$ cat config.mk
export PLATFORM = asap7
export DESIGN_NAME = alu_rr_scheduler
export DESIGN_NICKNAME = d
export VERILOG_FILES = /design/src/rtl/alu_rr_scheduler.sv
export SDC_FILE = /design/constraint.sdc
export NUM_CORES = 1
export LEC_CHECK = 0
export BUFFER_PORTS_ARGS = -buffer_cell BUFx2_ASAP7_75t_R
export CAP_MARGIN = 20
export CORE_ASPECT_RATIO = 0.5
export CORE_MARGIN = 1.5
export CORE_UTILIZATION = 45
export CORNER = BC
export DETAILED_ROUTE_END_ITERATION = 8
export PLACE_DENSITY = 0.67
export SYNTH_ARGS = -nofsm -noshare
export SYNTH_HDL_FRONTEND = slang
export SYNTH_SLANG_ARGS = --single-unit
export TNS_END_PERCENT = 10
$ cat constraint.sdc
# times in ps, capacitances in fF
create_clock -name clk -period 515 [get_ports clk]
set_input_delay 77.25 -clock clk [delete_from_list [all_inputs] [get_ports clk]]
set_output_delay 77.25 -clock clk [all_outputs]
set_load 1 [all_outputs]
$ cat src/rtl/alu_rr_scheduler.sv
// alu_rr_scheduler: round-robin sharing of one W-bit add/sub/mul/div ALU.
// Define ALU_DIV_EN to build the W-cycle restoring divider; otherwise div reports err.
module alu_rr_scheduler #(
    parameter int NREQ = 4,
    parameter int W    = 8
) (
    input  logic                    clk,
    input  logic                    rst,
    input  logic [NREQ-1:0]         req_valid,
    output logic [NREQ-1:0]         req_ready,
    input  logic [2*NREQ-1:0]       req_op,
    input  logic [W*NREQ-1:0]       req_x,
    input  logic [W*NREQ-1:0]       req_y,
    output logic                    rsp_valid,
    output logic [$clog2(NREQ)-1:0] rsp_id,
    output logic [W-1:0]            rsp_result,
    output logic                    rsp_err,
    output logic                    busy
);

    localparam int IW = $clog2(NREQ);

    typedef enum logic [1:0] {
        IDLE,
        EXEC,
        DONE
    } state_t;

    state_t        state;
    logic [IW-1:0] last_grant;
    logic [IW-1:0] gnt_id;
    logic [IW-1:0] cand;
    logic [NREQ-1:0] gnt;
    logic          found;
    logic          accept;

    logic [IW-1:0] op_id;
    logic [1:0]    op_q;
    logic [W-1:0]  op_x;
    logic [W-1:0]  op_y;

    logic          exec_done;
    logic [W-1:0]  exec_res;
    logic          exec_err;

`ifdef ALU_DIV_EN
    localparam int CW = $clog2(W);

    logic [W-1:0]  div_rem;
    logic [W-1:0]  div_rem_nx;
    logic [W-1:0]  div_q_nx;
    logic [W:0]    div_sh;
    logic          div_ge;
    logic [CW-1:0] div_cnt;

    // One restoring-division step; op_x doubles as the quotient shift register
    always_comb begin
        div_sh     = {div_rem, op_x[W-1]};
        div_ge     = div_sh >= {1'b0, op_y};
        div_rem_nx = div_ge ? (div_sh[W-1:0] - op_y) : div_sh[W-1:0];
        div_q_nx   = {op_x[W-2:0], div_ge};
    end
`endif

    // Rotating priority search starting just after the last granted requester
    always_comb begin
        gnt    = '0;
        gnt_id = '0;
        cand   = '0;
        found  = 1'b0;
        for (int k = 1; k <= NREQ; k++) begin
            cand = IW'((int'(last_grant) + k) % NREQ);
            if (!found && req_valid[cand]) begin
                found     = 1'b1;
                gnt[cand] = 1'b1;
                gnt_id    = cand;
            end
        end
    end

    assign req_ready = (state == IDLE && !rst) ? gnt : '0;
    assign accept    = |req_ready;
    assign busy      = (state != IDLE);

    // Result of the current EXEC cycle and whether the op finishes on it
    always_comb begin
        exec_done = 1'b1;
        exec_res  = '0;
        exec_err  = 1'b0;
        unique case (op_q)
            2'b00: exec_res = op_x + op_y;
            2'b01: exec_res = op_x - op_y;
            2'b10: exec_res = op_x * op_y;
            default: begin
`ifdef ALU_DIV_EN
                if (op_y == '0) begin
                    exec_res = '1;
                    exec_err = 1'b1;
                end else begin
                    exec_done = (div_cnt == CW'(W - 1));
                    exec_res  = div_q_nx;
                end
`else
                exec_err = 1'b1;
`endif
            end
        endcase
    end

    // Scheduler FSM with registered response outputs
    always_ff @(posedge clk) begin
        if (rst) begin
            state      <= IDLE;
            last_grant <= IW'(NREQ - 1);
            rsp_valid  <= 1'b0;
            rsp_id     <= '0;
            rsp_result <= '0;
            rsp_err    <= 1'b0;
            op_id      <= '0;
            op_q       <= '0;
            op_x       <= '0;
            op_y       <= '0;
`ifdef ALU_DIV_EN
            div_rem    <= '0;
            div_cnt    <= '0;
`endif
        end else begin
            unique case (state)
                IDLE: begin
                    rsp_valid <= 1'b0;
                    if (accept) begin
                        state      <= EXEC;
                        last_grant <= gnt_id;
                        op_id      <= gnt_id;
                        op_q       <= req_op[2*gnt_id +: 2];
                        op_x       <= req_x[W*gnt_id +: W];
                        op_y       <= req_y[W*gnt_id +: W];
`ifdef ALU_DIV_EN
                        div_rem    <= '0;
                        div_cnt    <= '0;
`endif
                    end
                end
                EXEC: begin
`ifdef ALU_DIV_EN
                    if (op_q == 2'b11) begin
                        div_rem <= div_rem_nx;
                        op_x    <= div_q_nx;
                        div_cnt <= div_cnt + CW'(1);
                    end
`endif
                    if (exec_done) begin
                        state      <= DONE;
                        rsp_valid  <= 1'b1;
                        rsp_id     <= op_id;
                        rsp_result <= exec_res;
                        rsp_err    <= exec_err;
                    end
                end
                DONE: begin
                    state     <= IDLE;
                    rsp_valid <= 1'b0;
                end
                default: begin
                    state     <= IDLE;
                    rsp_valid <= 1'b0;
                end
            endcase
        end
    end

endmodule

$ cat asap7_excerpts/config.mk
# Excerpt of asap7/config.mk
# A value set with ?= is a default, which the design's own settings replace.
export DONT_USE_CELLS          = *x1p*_ASAP7* *xp*_ASAP7*
export DONT_USE_CELLS          += SDF* ICG*
export IO_PLACER_H             ?= M4
export IO_PLACER_V             ?= M5
export MIN_ROUTING_LAYER       ?= M2
export MIN_CLK_ROUTING_LAYER   ?= M4
export MAX_ROUTING_LAYER       ?= M7
$ cat asap7_excerpts/tech.lef
# Excerpt of asap7/lef/asap7_tech_1x_201209.lef
LAYER M2
  TYPE ROUTING ;
  DIRECTION HORIZONTAL ;
  WIDTH 0.018 ;
  PITCH 0.045 0.036 ;
END M2
LAYER M3
  TYPE ROUTING ;
  DIRECTION VERTICAL ;
  PITCH 0.036 ;
  WIDTH 0.018 ;
END M3
LAYER M4
  TYPE ROUTING ;
  DIRECTION HORIZONTAL ;
  PITCH 0.048 ;
  WIDTH 0.024 ;
END M4
LAYER M5
  TYPE ROUTING ;
  DIRECTION VERTICAL ;
  PITCH 0.048 ;
  WIDTH 0.024 ;
END M5
LAYER M6
  TYPE ROUTING ;
  DIRECTION HORIZONTAL ;
  PITCH 0.064 ;
  WIDTH 0.032 ;
END M6
LAYER M7
  TYPE ROUTING ;
  DIRECTION VERTICAL ;
  PITCH 0.064 ;
  WIDTH 0.032 ;
  TYPE ROUTING ;
  DIRECTION VERTICAL ;
END M7
# Excerpt of asap7/lef/asap7sc7p5t_28_R_1x_220121a.lef
SITE asap7sc7p5t
  CLASS CORE ;
  SIZE 0.054 BY 0.270 ;
END asap7sc7p5t
$ cat asap7_excerpts/setRC.tcl
# Excerpt of asap7/setRC.tcl
# kohm/um and fF/um, for estimates until the routed wires are extracted.
set_layer_rc -layer M2 -resistance 4.62311E-02 -capacitance 1.84542E-01
set_layer_rc -layer M3 -resistance 3.63251E-02 -capacitance 1.53955E-01
set_layer_rc -layer M4 -resistance 2.03083E-02 -capacitance 1.89434E-01
set_layer_rc -layer M5 -resistance 1.93005E-02 -capacitance 1.71593E-01
set_layer_rc -layer M6 -resistance 1.18619E-02 -capacitance 1.76146E-01
set_layer_rc -layer M7 -resistance 1.25311E-02 -capacitance 1.47030E-01
set_wire_rc -signal -resistance 3.23151E-02 -capacitance 1.73323E-01
set_wire_rc -clock -resistance 5.13971E-02 -capacitance 1.44549E-01
$ cat asap7_excerpts/cells.lib
/* An excerpt, not the whole library; the values are those that the flow read. Cells: for some kinds
   of gate, the type with the most instances after synthesis (run 1). Some cells of the worst setup
   path after layout (run 1) are included. Delay tables are given for some arcs of that path, cut to
   the rows and columns near its slews and loads. Of an arc's conditions, only those that set its
   delay on the path are kept. The other tables are samples, cut to their first index points. All
   files have the units and conditions of the first. Everything else is left out. */
/* asap7/lib/NLDM/asap7sc7p5t_AO_RVT_FF_nldm_211120.lib.gz */
library (asap7sc7p5t_AO_RVT_FF_nldm_211120) {
  delay_model : table_lookup;
  capacitive_load_unit (1,ff);
  leakage_power_unit : "1pW";
  time_unit : "1ps";
  voltage_unit : "1V";
  nom_temperature : 0;
  nom_voltage : 0.77;
  operating_conditions (PVT_0P77V_0C) {
    process : 1;
    temperature : 0;
    voltage : 0.77;
  }
  lu_table_template (delay_template_7x7_x1) {
    variable_1 : input_net_transition;
    variable_2 : total_output_net_capacitance;
  }
  power_lut_template (power_template_7x7_x1) {
    variable_1 : input_transition_time;
    variable_2 : total_output_net_capacitance;
  }
  cell (AO21x1_ASAP7_75t_R) {
    area : 0.08748;
    leakage_power () {
      value : 82.0151;
    }
    pin (Y) {
      direction : output;
      function : "(A1 * A2) + (B)";
      internal_power () {
        related_pin : "B";
        when : "(!A1 * !A2)";
        rise_power (power_template_7x7_x1) {
          index_1 ("5, 10");
          index_2 ("0.72, 1.44");
          values ( \
            "0.124563, 0.130423", \
            "0.118582, 0.123404" \
          );
        }
      }
    }
    pin (A1) {
      direction : input;
      capacitance : 0.620008;
    }
    pin (A2) {
      direction : input;
      capacitance : 0.634173;
    }
    pin (B) {
      direction : input;
      capacitance : 0.634463;
    }
  }
  cell (AO221x1_ASAP7_75t_R) {
    area : 0.1458;
    pin (Y) {
      direction : output;
      function : "(A1 * A2) + (B1 * B2) + (C)";
      timing () {
        related_pin : "A2";
        timing_sense : positive_unate;
        timing_type : combinational;
        when : "(A1 * !B1 * !B2 * !C)";
        cell_rise (delay_template_7x7_x1) {
          index_1 ("5, 10, 20");
          index_2 ("0.72, 1.44");
          values ( \
            "19.7361, 22.3034", \
            "20.6938, 23.2567", \
            "22.6326, 25.187" \
          );
        }
      }
    }
    pin (A1) {
      direction : input;
      capacitance : 0.524398;
    }
    pin (A2) {
      direction : input;
      capacitance : 0.490212;
    }
    pin (B1) {
      direction : input;
      capacitance : 0.570435;
    }
    pin (B2) {
      direction : input;
      capacitance : 0.537586;
    }
    pin (C) {
      direction : input;
      capacitance : 0.534412;
    }
  }
}
/* asap7/lib/NLDM/asap7sc7p5t_INVBUF_RVT_FF_nldm_220122.lib.gz */
library (asap7sc7p5t_INVBUF_RVT_FF_nldm_211120) {
  lu_table_template (delay_template_7x7_x1) {
    variable_1 : input_net_transition;
    variable_2 : total_output_net_capacitance;
  }
  cell (INVx1_ASAP7_75t_R) {
    area : 0.04374;
    leakage_power () {
      value : 32.6162;
    }
    pin (Y) {
      direction : output;
      function : "!A";
      timing () {
        related_pin : "A";
        timing_sense : negative_unate;
        timing_type : combinational;
        cell_fall (delay_template_7x7_x1) {
          index_1 ("5, 10, 20, 40");
          index_2 ("1.44, 2.88, 5.76, 11.52");
          values ( \
            "6.37879, 9.72935, 16.3992, 29.7051", \
            "7.93671, 11.3697, 17.9746, 31.2557", \
            "10.1602, 14.3589, 21.2492, 34.4354", \
            "13.0167, 18.6943, 27.2499, 40.9069" \
          );
        }
      }
    }
    pin (A) {
      direction : input;
      capacitance : 0.683716;
    }
  }
}
/* asap7/lib/NLDM/asap7sc7p5t_OA_RVT_FF_nldm_211120.lib.gz */
library (asap7sc7p5t_OA_RVT_FF_nldm_211120) {
  lu_table_template (delay_template_7x7_x1) {
    variable_1 : input_net_transition;
    variable_2 : total_output_net_capacitance;
  }
  cell (OA211x2_ASAP7_75t_R) {
    area : 0.11664;
    pin (Y) {
      direction : output;
      function : "(A1 * B * C) + (A2 * B * C)";
      timing () {
        related_pin : "B";
        timing_sense : positive_unate;
        timing_type : combinational;
        when : "(A1 * !A2 * C)";
        cell_rise (delay_template_7x7_x1) {
          index_1 ("5, 10");
          index_2 ("1.44, 2.88, 5.76");
          values ( \
            "19.9853, 22.859, 27.6357", \
            "21.0047, 23.8775, 28.6563" \
          );
        }
      }
    }
    pin (A1) {
      direction : input;
      capacitance : 0.541166;
    }
    pin (A2) {
      direction : input;
      capacitance : 0.570419;
    }
    pin (B) {
      direction : input;
      capacitance : 0.437017;
    }
    pin (C) {
      direction : input;
      capacitance : 0.447261;
    }
  }
}
/* asap7/lib/NLDM/asap7sc7p5t_SIMPLE_RVT_FF_nldm_211120.lib.gz */
library (asap7sc7p5t_SIMPLE_RVT_FF_nldm_250407) {
  lu_table_template (delay_template_7x7) {
    variable_1 : input_net_transition;
    variable_2 : total_output_net_capacitance;
  }
  cell (FAx1_ASAP7_75t_R) {
    area : 0.20412;
    pin (CON) {
      direction : output;
      function : "(!A * !B) + (!A * !CI) + (!B * !CI)";
      timing () {
        related_pin : "B";
        timing_sense : negative_unate;
        timing_type : combinational;
        when : "(!A * CI)";
        cell_rise (delay_template_7x7) {
          index_1 ("40, 80");
          index_2 ("0.72, 1.44, 2.88");
          values ( \
            "24.4961, 29.095, 36.9912", \
            "31.6941, 37.6216, 47.7828" \
          );
        }
      }
    }
    pin (SN) {
      direction : output;
      function : "(A * B * !CI) + (A * !B * CI) + (!A * B * CI) + (!A * !B * !CI)";
    }
    pin (A) {
      direction : input;
      capacitance : 2.04328;
    }
    pin (B) {
      direction : input;
      capacitance : 2.24198;
    }
    pin (CI) {
      direction : input;
      capacitance : 1.65129;
    }
  }
  cell (NAND2x1_ASAP7_75t_R) {
    area : 0.08748;
    pin (Y) {
      direction : output;
      function : "(!A) + (!B)";
      timing () {
        related_pin : "B";
        timing_sense : negative_unate;
        timing_type : combinational;
        cell_rise (delay_template_7x7) {
          index_1 ("20, 40");
          index_2 ("0.72, 1.44");
          values ( \
            "10.0462, 12.84", \
            "13.3297, 16.99" \
          );
        }
      }
    }
    pin (A) {
      direction : input;
      capacitance : 1.07898;
    }
    pin (B) {
      direction : input;
      capacitance : 1.08055;
    }
  }
  cell (XNOR2x1_ASAP7_75t_R) {
    area : 0.17496;
    pin (Y) {
      direction : output;
      function : "(A * B) + (!A * !B)";
      timing () {
        related_pin : "A";
        timing_sense : positive_unate;
        timing_type : combinational;
        when : "B";
        cell_rise (delay_template_7x7) {
          index_1 ("5, 10");
          index_2 ("0.72, 1.44");
          values ( \
            "14.2597, 15.7029", \
            "15.6553, 17.0891" \
          );
        }
      }
    }
    pin (A) {
      direction : input;
      capacitance : 1.68122;
    }
    pin (B) {
      direction : input;
      capacitance : 1.69924;
    }
  }
}
/* asap7/lib/NLDM/asap7sc7p5t_SEQ_RVT_FF_nldm_220123.lib */
library (asap7sc7p5t_SEQ_RVT_FF_nldm_220123) {
  power_lut_template (passive_power_template_7x1) {
    variable_1 : input_transition_time;
  }
  cell (DFFHQNx1_ASAP7_75t_R) {
    area : 0.2916;
    leakage_power () {
      value : 150.698;
    }
    pin (QN) {
      direction : output;
      function : "IQN";
    }
    pin (CLK) {
      direction : input;
      capacitance : 0.52201;
      internal_power () {
        when : "(!D * !QN)";
        fall_power (passive_power_template_7x1) {
          index_1 ("5, 10, 20");
          values ( \
            "0.729938, 0.724046, 0.718802" \
          );
        }
      }
    }
    pin (D) {
      direction : input;
      capacitance : 0.62135;
    }
    ff (IQN,IQNN) {
      clocked_on : "CLK";
      next_state : "!D";
    }
  }
}
; Use of the excerpt's cells after synthesis (run 1)
[synth_cells_by_type]
columns = cell_type, count, area_um2
row1 = AO21x1, 78, 6.823
row2 = INVx1, 37, 1.618
row3 = DFFHQNx1, 36, 10.498
row4 = OA211x2, 29, 3.383
row5 = NAND2x1, 20, 1.750
row6 = FAx1, 16, 3.266
row7 = AO221x1, 7, 1.021
row8 = XNOR2x1, 2, 0.350
row9 = other types (29), 216, 23.882
row10 = all cells, 441, 52.590

; Worst setup path after layout (run 1), arc by arc
; With extracted wires. A load is pins plus wire; the timer also models wire resistance, so a delay can differ from the table's value at that load.
[layout_launch]
path_type = register to register
launch_clk_at_ps = 41.8
[layout_path_arcs]
columns = cell_type, arc, edge_in_out, input_wire_delay_ps, in_slew_ps, load_cap_fF, cell_delay_ps, out_arrival_ps
row1 = DFFHQNx1, CLK->QN, rise->rise, 0.0, 16.9, 11.26, 69.6, 111.4
row2 = NOR2x1, A->Y, rise->fall, 1.4, 75.9, 4.07, 32.0, 144.8
row3 = NAND2x1, B->Y, fall->rise, 0.2, 39.2, 0.76, 13.4, 158.3
row4 = INVx1, A->Y, rise->fall, 0.1, 15.3, 2.28, 11.3, 169.7
row5 = FAx1, B->SN, fall->fall, 0.1, 15.0, 2.32, 48.7, 218.5
row6 = XOR2x2, A->Y, fall->fall, 0.2, 49.9, 1.74, 31.3, 249.9
row7 = FAx1, CI->CON, fall->rise, 0.1, 10.4, 3.41, 29.2, 279.3
row8 = FAx1, CON->SN, rise->fall, 0.0, 53.4, 2.34, 23.8, 303.1
row9 = FAx1, B->CON, fall->rise, 0.2, 49.9, 0.77, 26.6, 329.8
row10 = INVx1, A->Y, rise->fall, 0.1, 33.2, 2.95, 17.3, 347.2
row11 = MAJx2, C->Y, fall->fall, 0.1, 22.1, 1.26, 23.3, 370.7
row12 = MAJx2, C->Y, fall->fall, 0.1, 10.1, 1.13, 20.3, 391.1
row13 = XNOR2x2, A->Y, fall->rise, 0.1, 8.8, 1.72, 22.0, 413.2
row14 = XNOR2x1, A->Y, rise->rise, 0.1, 9.7, 0.53, 15.2, 428.5
row15 = AO221x1, A2->Y, rise->rise, 0.0, 11.5, 0.48, 20.1, 448.6
row16 = OA211x2, B->Y, rise->rise, 0.0, 8.9, 0.65, 19.2, 467.9
[layout_capture]
arrival_time_ps = 467.9
required_time_ps = 550.5
path_slack_ps = 82.5

==> impl_summary.txt, run 1 <==
----------------------------------------------------
[Timing]
  FMAX ... 2310 MHz
  Worst clock skew on the final layout ... 2.50 ps
  Unrepaired setup endpoints after global routing ... false
  Transition time at the pin with the least slew margin ... 180 ps
  Normalized max-slew margin ... 43.8%
  Period utilization ... 84.0%
  Clock period minus worst slack ... 432 ps
  Final setup violation count ... 0
  Final Hold Vio Count ... 0
  Sum of negative setup slack ... 0 ps
  Total count of max-transition violations in the final report ... 0

[GRT]
  Global-route wire length before repair ... 1820 µm
  Vias in the first global route ... 3725
  Pin count of the biggest net entering global routing ... 38
  Global route overflow ... 0
  Combined global-route utilization of all metal layers ... 7.12%

[Cells and area]
  Net total in the final layout ... 603
  Multi-input gate area in the final layout ... 36.9 µm²
  P&R area growth vs syn ... 11.7%
  Final Util ... 52.9%
  Fraction of layout cells with a size suffix above 1 ... 49.8%
  Area occupied by registers ... 10.5 µm²
  Antenna diode count ... 0
  Filler Cell Count ... 619

[Clocking]
  CTS Root Buffer Type ... BUFx4
  Insertion delay of the later-clocked pin in the worst-skew pair ... 43 ps
  Count of buffers added by post-CTS timing repair for setup ... 0
  Number of hold buffers added after CTS ... 0
  Clock transition time at the flip-flop clock pins of the worst setup and hold paths ... 18 ps
  CTS tree ... done
  Cells resized by post-CTS repair ... 0
  Longest Clk Path Bufs ... 2
  Sink count of the clock tree ... 36
  Number of H-tree levels ... 2
  Number of CTS-inserted buffers ... 5

[Synth]
  Syn Std Cell Area ... 52.6 µm²
  Most used flip-flop cell after synthesis ... DFFHQNx1
  Ys async rst share ... 0%
  Post-Syn Nets ... 535
  Most area-consuming cells after synthesis ... DFFHQNx1, AO21x1, XNOR2x2, OA211x2, FAx1
  Sequential cell area fraction in the yosys report ... 20.0%
  Synth Area per Inst ... 0.119 µm²
  Cell with the most instances after synthesis ... AO21x1
  Yosys top cell by area ... DFFHQNx1
  Top-area cell type share of the netlist area ... 20.0%
  Top post-synthesis cells by count ... AO21x1, INVx1, DFFHQNx1
  Number of instances in the synthesized netlist ... 441
  Number of warnings reported in the yosys synthesis log ... 1
  Synth Register Bits ... 36
  Count of different cell masters after synthesis ... 37

[Drt]
  Detailed Route WL ... 1140 µm
  M4 Routed Length ... 148 µm
  Starting DRC count in detailed routing ... 108
  1st-pass router iterations ... 4
  Top routing layer in use ... M5
  Final routed DRC violation total ... 0
  Average wire length per cell after detail routing ... 2.02 µm
  Post-DR vias/cell ... 6.90
  Count of vias placed by the detailed router ... 3890
  Routed length on M2 ... 480 µm
  Remaining antenna violation count after routing ... 0
  Amount of wire on M3 after detailed routing ... 452 µm

[Worst setup path]
  Critical path capture point type ... flip-flop
  Buffers & Inverters on Critical Path ... 2
  Startpoint of the worst-slack reg-to-reg timing path ... op_y[2]
  Launching instance or port of the critical path ... op_y[2]
  CP peak stage delay ... 70 ps
  Family of cells with the greatest summed delay on the critical path ... adder cells
  Startpoint class of the critical path ... flip-flop
  Type of the setup path with the least slack ... reg -> reg
  Sequence of cells on the critical path ... NOR2x1, NAND2x1, INVx1, FAx1, XOR2x2, FAx1, FAx1, INVx1, MAJx2, MAJx2, XNOR2x2, XNOR2x1, AO221x1, OA211x2
  Critical path data arrival time ... 468 ps
  Crit path max fanout ... 10
  CP required ... 550 ps
  Cell at the slowest stage of the critical path ... DFFHQNx1
  Critical Path Most Common Cell ... FAx1

[Floorplan]
  Die Outline Area ... 195 µm²
  Starting density of the core ... 47.4%
  Number of cell rows ... 27
  Floorplan die width ... 18.3 µm
  Number of top-level pins ... 95
  Vertical die dimension ... 10.6 µm
  Core Region ... 111 µm²

[Power]
  Leakage ... 38.5 nW
  Pwr Density ... 9330 nW/µm²
  Worst vdd ir ... 0.00240 V

[Hold path]
  Class of the tightest hold or removal check ... reg -> reg
  Min-Delay Startpoint ... rsp_result[0]

[Outcome]
  Outcome ... finished clean

[Place]
  HPWL after DPL ... 912 µm
  Routability cong. ... 0.551
  Port bufs ... 94

[Job]
  Total of max-cap violations ... 0

----------------------------------------------------
[power breakdown]
group	total, mW	internal, mW	switching [mW]	leakage [nW]
clock	0.0912	0.0509	0.0403	0.919
combinational	0.296	0.168	0.129	31.8
sequential	0.161	0.132	0.0290	5.78
[flip-flops by register name (all words and copies together), names as in the netlist]
name	count
op_q	2
op_id	2
op_x	8
rsp_valid	1
op_y	8
rsp_id	2
rsp_result	8
rsp_err	1
state	2
last_grant	2
[path summary, 6_finish.rpt]
check	depth (start not counted)	endpoint	slack [ps]
setup / recovery	14	rsp_result[7]	83
hold / removal	1	rsp_result[0]	41
setup reg to reg	14	rsp_result[7]	83
hold reg to reg	1	rsp_result[0]	41
[kinds of logic after synthesis]
logic type	Yosys count	share of synthesized area [%]
AO/OA/AOI/OAI	154	30.0
AND/OR/NAND/NOR	116	20.1
buffers and inverters	73	9.84
XOR/XNOR	42	12.9
flip-flops	36	20.0
adder cells (fa/ha/maj)	20	7.21
[layer usage]
metal / vias up / track usage, %
M2: 2021 / 17.0
M4: 50 / 3.73
M7: - / 0
M6: 0 / 0
M1: 1584 / -
M3: 235 / 11.8
M5: 0 / 2.34
[metrics by stage]
step           std cells  power (mW)  area, µm²  hold slack, ps  setup WS, ps
2_1_floorplan        441       0.431       52.6            38.8           104
3_3_place_gp         556       0.461       57.7            40.8          85.1
3_5_place_dp         556       0.461       57.7            40.5          80.9
4_1_cts              564       0.551       58.8            41.0          84.9
5_1_grt              564       0.569       58.8            42.7          68.3
6_report             564       0.548       58.8            41.0          82.5
[cell usage in the layout, fill, tap and decap left out, types with 5 or more instances in the layout]
cell type	count
OA21x2	29
NOR2x1	34
OA211x2	29
NAND2x1	20
AO21x1	78
FAx1	16
INVx1	37
AO221x1	7
XNOR2x2	29
AND2x2	29
XOR2x2	11
OR2x2	13
BUFx2	94
BUFx4	5
DFFHQNx1	36
AND3x1	6
[final cells by class]
class / count / area share [%]
clock inverters: 1 / 0.174
flip-flops and latches: 36 / 17.9
multi-input cells: 332 / 62.8
inverters: 39 / 2.98
well taps: 54 / 2.68
clock buffers: 7 / 1.66
repair buffers: 95 / 11.8
Note: power is estimated with default switching activity, not from simulation.
==> inputs of run 2 (changes only) <==
--- a/config.mk
+++ b/config.mk
@@ -5,6 +5,7 @@
 export SDC_FILE = /design/constraint.sdc
 export NUM_CORES = 1
 export LEC_CHECK = 0
+export ABC_AREA = 1
 export BUFFER_PORTS_ARGS = -buffer_cell BUFx2_ASAP7_75t_R
 export CAP_MARGIN = 20
 export CORE_ASPECT_RATIO = 0.5
==> constraint.sdc (replaced) <==
# times in ps, capacitances in fF
create_clock -name clk -period 346 [get_ports clk]
set_input_delay 51.9 -clock clk [delete_from_list [all_inputs] [get_ports clk]]
set_output_delay 51.9 -clock clk [all_outputs]
set_load 1 [all_outputs]
==> impl_summary.txt, run 2 <==
----------------------------------------------------
[Drt]
  1st-pass router iterations ... 2 (-2)
  Starting DRC count in detailed routing ... 96 (-11%)
  Count of vias placed by the detailed router ... 5289 (+36%)
  Average wire length per cell after detail routing ... 1.75 µm (-13%)
  Post-DR vias/cell ... 6.29 (-8.8%)
  Final routed DRC violation total ... 0 (unchanged)
  Detailed Route WL ... 1480 µm (+30%)
  Remaining antenna violation count after routing ... 0 (unchanged)

[Timing]
  Least setup slack across all paths after layout ... -30.8 ps (-113 ps)
  Unrepaired setup endpoints after global routing ... true
  Final Hold Vio Count ... 0 (unchanged)
  Transition time at the pin with the least slew margin ... 147 ps (-32.8 ps)
  FMAX ... 2650 MHz (+15%)
  Normalized max-slew margin ... 54.1% (+10 points)
  Clock period minus worst slack ... 377 ps (-55.7 ps)
  Total count of max-transition violations in the final report ... 0 (unchanged)
  Period utilization ... 109% (+25 points)
  Final setup violation count ... 3 (+3)
  Worst clock skew on the final layout ... 2.68 ps (+0.175 ps)

[Worst setup path]
  Sequence of cells on the critical path ... BUFx6f, NOR2x2, XOR2x2, AO32x1, FAx1, BUFx3, FAx1, FAx1, OA22x2, AOI22x1, XNOR2x2, XOR2x2, OR2x2, NAND2x1, AOI21x1
  Buffers & Inverters on Critical Path ... 2 (unchanged)
  Family of cells with the greatest summed delay on the critical path ... adder cells
  CP peak stage delay ... 48 ps (-22 ps)
  CP required ... 381 ps (-170 ps)
  Cell at the slowest stage of the critical path ... FAx1
  Critical Path Most Common Cell ... FAx1
  Type of the setup path with the least slack ... reg -> reg
  Critical path data arrival time ... 411 ps (-56 ps)
  Critical path capture point type ... flip-flop
  Startpoint class of the critical path ... flip-flop
  Crit path max fanout ... 4 (-6)

[Hold path]
  Class of the tightest hold or removal check ... in -> reg

[Synth]
  Yosys top cell by area ... DFFHQNx1
  Parity-gate share of the synthesized area counting xor and xnor cells ... 9.40% (-3.5 points)
  Number of warnings reported in the yosys synthesis log ... 1 (unchanged)
  Synth Area per Inst ... 0.111 µm² (-6.5%)
  Most area-consuming cells after synthesis ... DFFHQNx1, OAI21x1, NOR2x1, NOR3x1, INVx1
  Compound-Gate Fraction of Synth Area ... 25.1% (-4.9 points)
  Cell with the most instances after synthesis ... INVx1
  Sequential cell area fraction in the yosys report ... 14.6% (-5.3 points)
  Ys async rst share ... 0% (unchanged)
  Number of instances in the synthesized netlist ... 644 (+46%)
  Most used flip-flop cell after synthesis ... DFFHQNx1
  Post-Syn Nets ... 738 (+38%)
  Arithmetic-cell share of the synthesized area counting full adders, half adders and majority gates ... 5.10% (-2.1 points)
  Syn Std Cell Area ... 71.8 µm² (+36%)
  Top post-synthesis cells by count ... INVx1, NOR2x1, OAI21x1
  Top-area cell type share of the netlist area ... 14.6% (-5.3 points)
  Count of different cell masters after synthesis ... 38 (+2.7%)
  Largest family of logic cells by synthesized area ... simple AND/OR/NAND/NOR gates
  Simple-gate share of the synthesized area ... 32.7% (+13 points)
  Synth Register Bits ... 36 (unchanged)

[Floorplan]
  Number of top-level pins ... 95 (unchanged)
  Starting density of the core ... 46.6% (-0.75 points)
  Vertical die dimension ... 11.9 µm (+12%)
  Number of cell rows ... 32 (+19%)
  Floorplan die width ... 20.9 µm (+14%)
  Die Outline Area ... 249 µm² (+28%)
  Core Region ... 154 µm² (+39%)

[Cells and area]
  P&R area growth vs syn ... 18.3%
  Net total in the final layout ... 870 (+44%)
  Most common cell after layout, fill and taps aside ... INVx1
  Multi-input gate area in the final layout ... 52.0 µm² (+41%)
  Antenna diode count ... 0 (unchanged)
  Area occupied by registers ... 10.5 µm² (unchanged)
  Filler Cell Count ... 823 (+33%)
  Number of standard cells in the layout, taps in and fillers out ... 841 (+49%)
  Final Util ... 55.1% (+2.2 points)
  Fraction of layout cells with a size suffix above 1 ... 33.1% (-17 points)
  Top Registers ... op_x (8), op_y (8), rsp_result (8)
  Most frequent cells in the layout ... INVx1, BUFx2, NOR2x1, OAI21x1, BUFx3

[Power]
  Pwr Density ... 27300 nW/µm² (+190%)
  Power share of the combinational group ... 81.3% (+27 points)
  Cell internal power dissipation ... 1.08 mW (+210%)
  Worst vdd ir ... 0.0113 V (+370%)
  Clock network fraction of design power ... 5.8% (-11 points)
  Leakage ... 54.3 nW (+41%)
  Switching pwr ... 1.24 mW (+530%)
  Net switching fraction of the power ... 53.5% (+17 points)
  Overall power ... 2.32 mW (+320%)
  Sequential fraction of design power ... 12.8% (-16 points)

[Clocking]
  Number of H-tree levels ... 2 (unchanged)
  Number of hold buffers added after CTS ... 0 (unchanged)
  Sink count of the clock tree ... 36 (unchanged)
  CTS tree ... done
  Insertion delay of the later-clocked pin in the worst-skew pair ... 42 ps (about the same)
  CTS Root Buffer Type ... BUFx4
  Longest Clk Path Bufs ... 2 (unchanged)
  Number of CTS-inserted buffers ... 5 (unchanged)
  Clock transition time at the flip-flop clock pins of the worst setup and hold paths ... 19 ps (+2 ps)

[Place]
  Port bufs ... 94 (unchanged)
  Routability cong. ... 0.551 (-0.11%)
  Placed insts ... 832 (+50%)
  HPWL after DPL ... 1270 µm (+39%)
  Worst slack after detailed placement ... -38.3 ps (-119 ps)

[GRT]
  Combined global-route utilization of all metal layers ... 7.42% (+0.30 points)
  Pin count of the biggest net entering global routing ... 38 (unchanged)
  Vias in the first global route ... 5137 (+38%)
  Global route overflow ... 0 (unchanged)
  Global-route wire length before repair ... 2440 µm (+34%)

[Outcome]
  Violated checks ... negative setup slack
  Outcome ... finished with violations

[Job]
  Total of max-cap violations ... 0 (unchanged)

----------------------------------------------------
-- run 2: kinds of logic after synthesis --
kind of cell | after synthesis
flip-flops | 36
AO/OA/AOI/OAI | 156
adder cells (fa/ha/maj) | 19
AND/OR/NAND/NOR | 218
XOR/XNOR | 42
buffers and inverters | 173
-- run 2: final timing paths --
check / startpoint / to / slack (ps) / cells past startpoint
setup / recovery: op_y[3] / rsp_result[7] / -31 / 15
hold / removal: rst / op_id[0] / 24 / 2
setup reg to reg: op_y[3] / rsp_result[7] / -31 / 15
hold reg to reg: rsp_result[2] / rsp_result[2] / 43 / 1
-- run 2: timing repair --
action / CTS / global route
hold endpoints to repair: 0 / 0
pin swaps: 6 / 2
resized for setup: 1 / 0
setup buffers: 1 / 0
setup endpoints to repair: 3 / 3
-- run 2: power by group through the flow --
stage                     sequential [mW]  combinational, mW  clock (mW)
after global placement              0.303               1.88           0
final                               0.298               1.89       0.135
after global routing                0.301               1.98       0.141
after detailed placement            0.304               1.89           0
after floorplan                     0.295               1.65           0
after CTS                           0.298               1.90       0.137
-- run 2: layout make-up --
type                       instances  area share, %
clock buffer                       7           1.15
multi-input combinational        435           61.3
timing repair buffer             160           15.6
clock inverter                     1          0.120
tap                               64           2.20
sequential                        36           12.4
inverter                         138           7.35
-- run 2: per-stage QoR --
| stage | hold slack [ps] | area, µm² | setup TNS (ps) |
|---|---|---|---|
| 2_1_floorplan | 40.6 | 72.0 | -78.6 |
| 3_3_place_gp | 42.6 | 83.6 | -59.2 |
| 3_5_place_dp | 42.5 | 83.6 | -68.9 |
| 4_1_cts | 23.4 | 84.9 | -55.9 |
| 5_1_grt | 23.6 | 84.9 | -93.7 |
| 6_report | 23.7 | 84.9 | -53.3 |
-- run 2: routing by layer --
layer	vias up	routed length [µm]	GRT usage [%]
M1	2227	-	-
M2	2777	634	18.0
M3	218	662	14.2
M4	67	110	1.85
M5	0	67	1.93
M6	0	0	0
M7	-	0	0
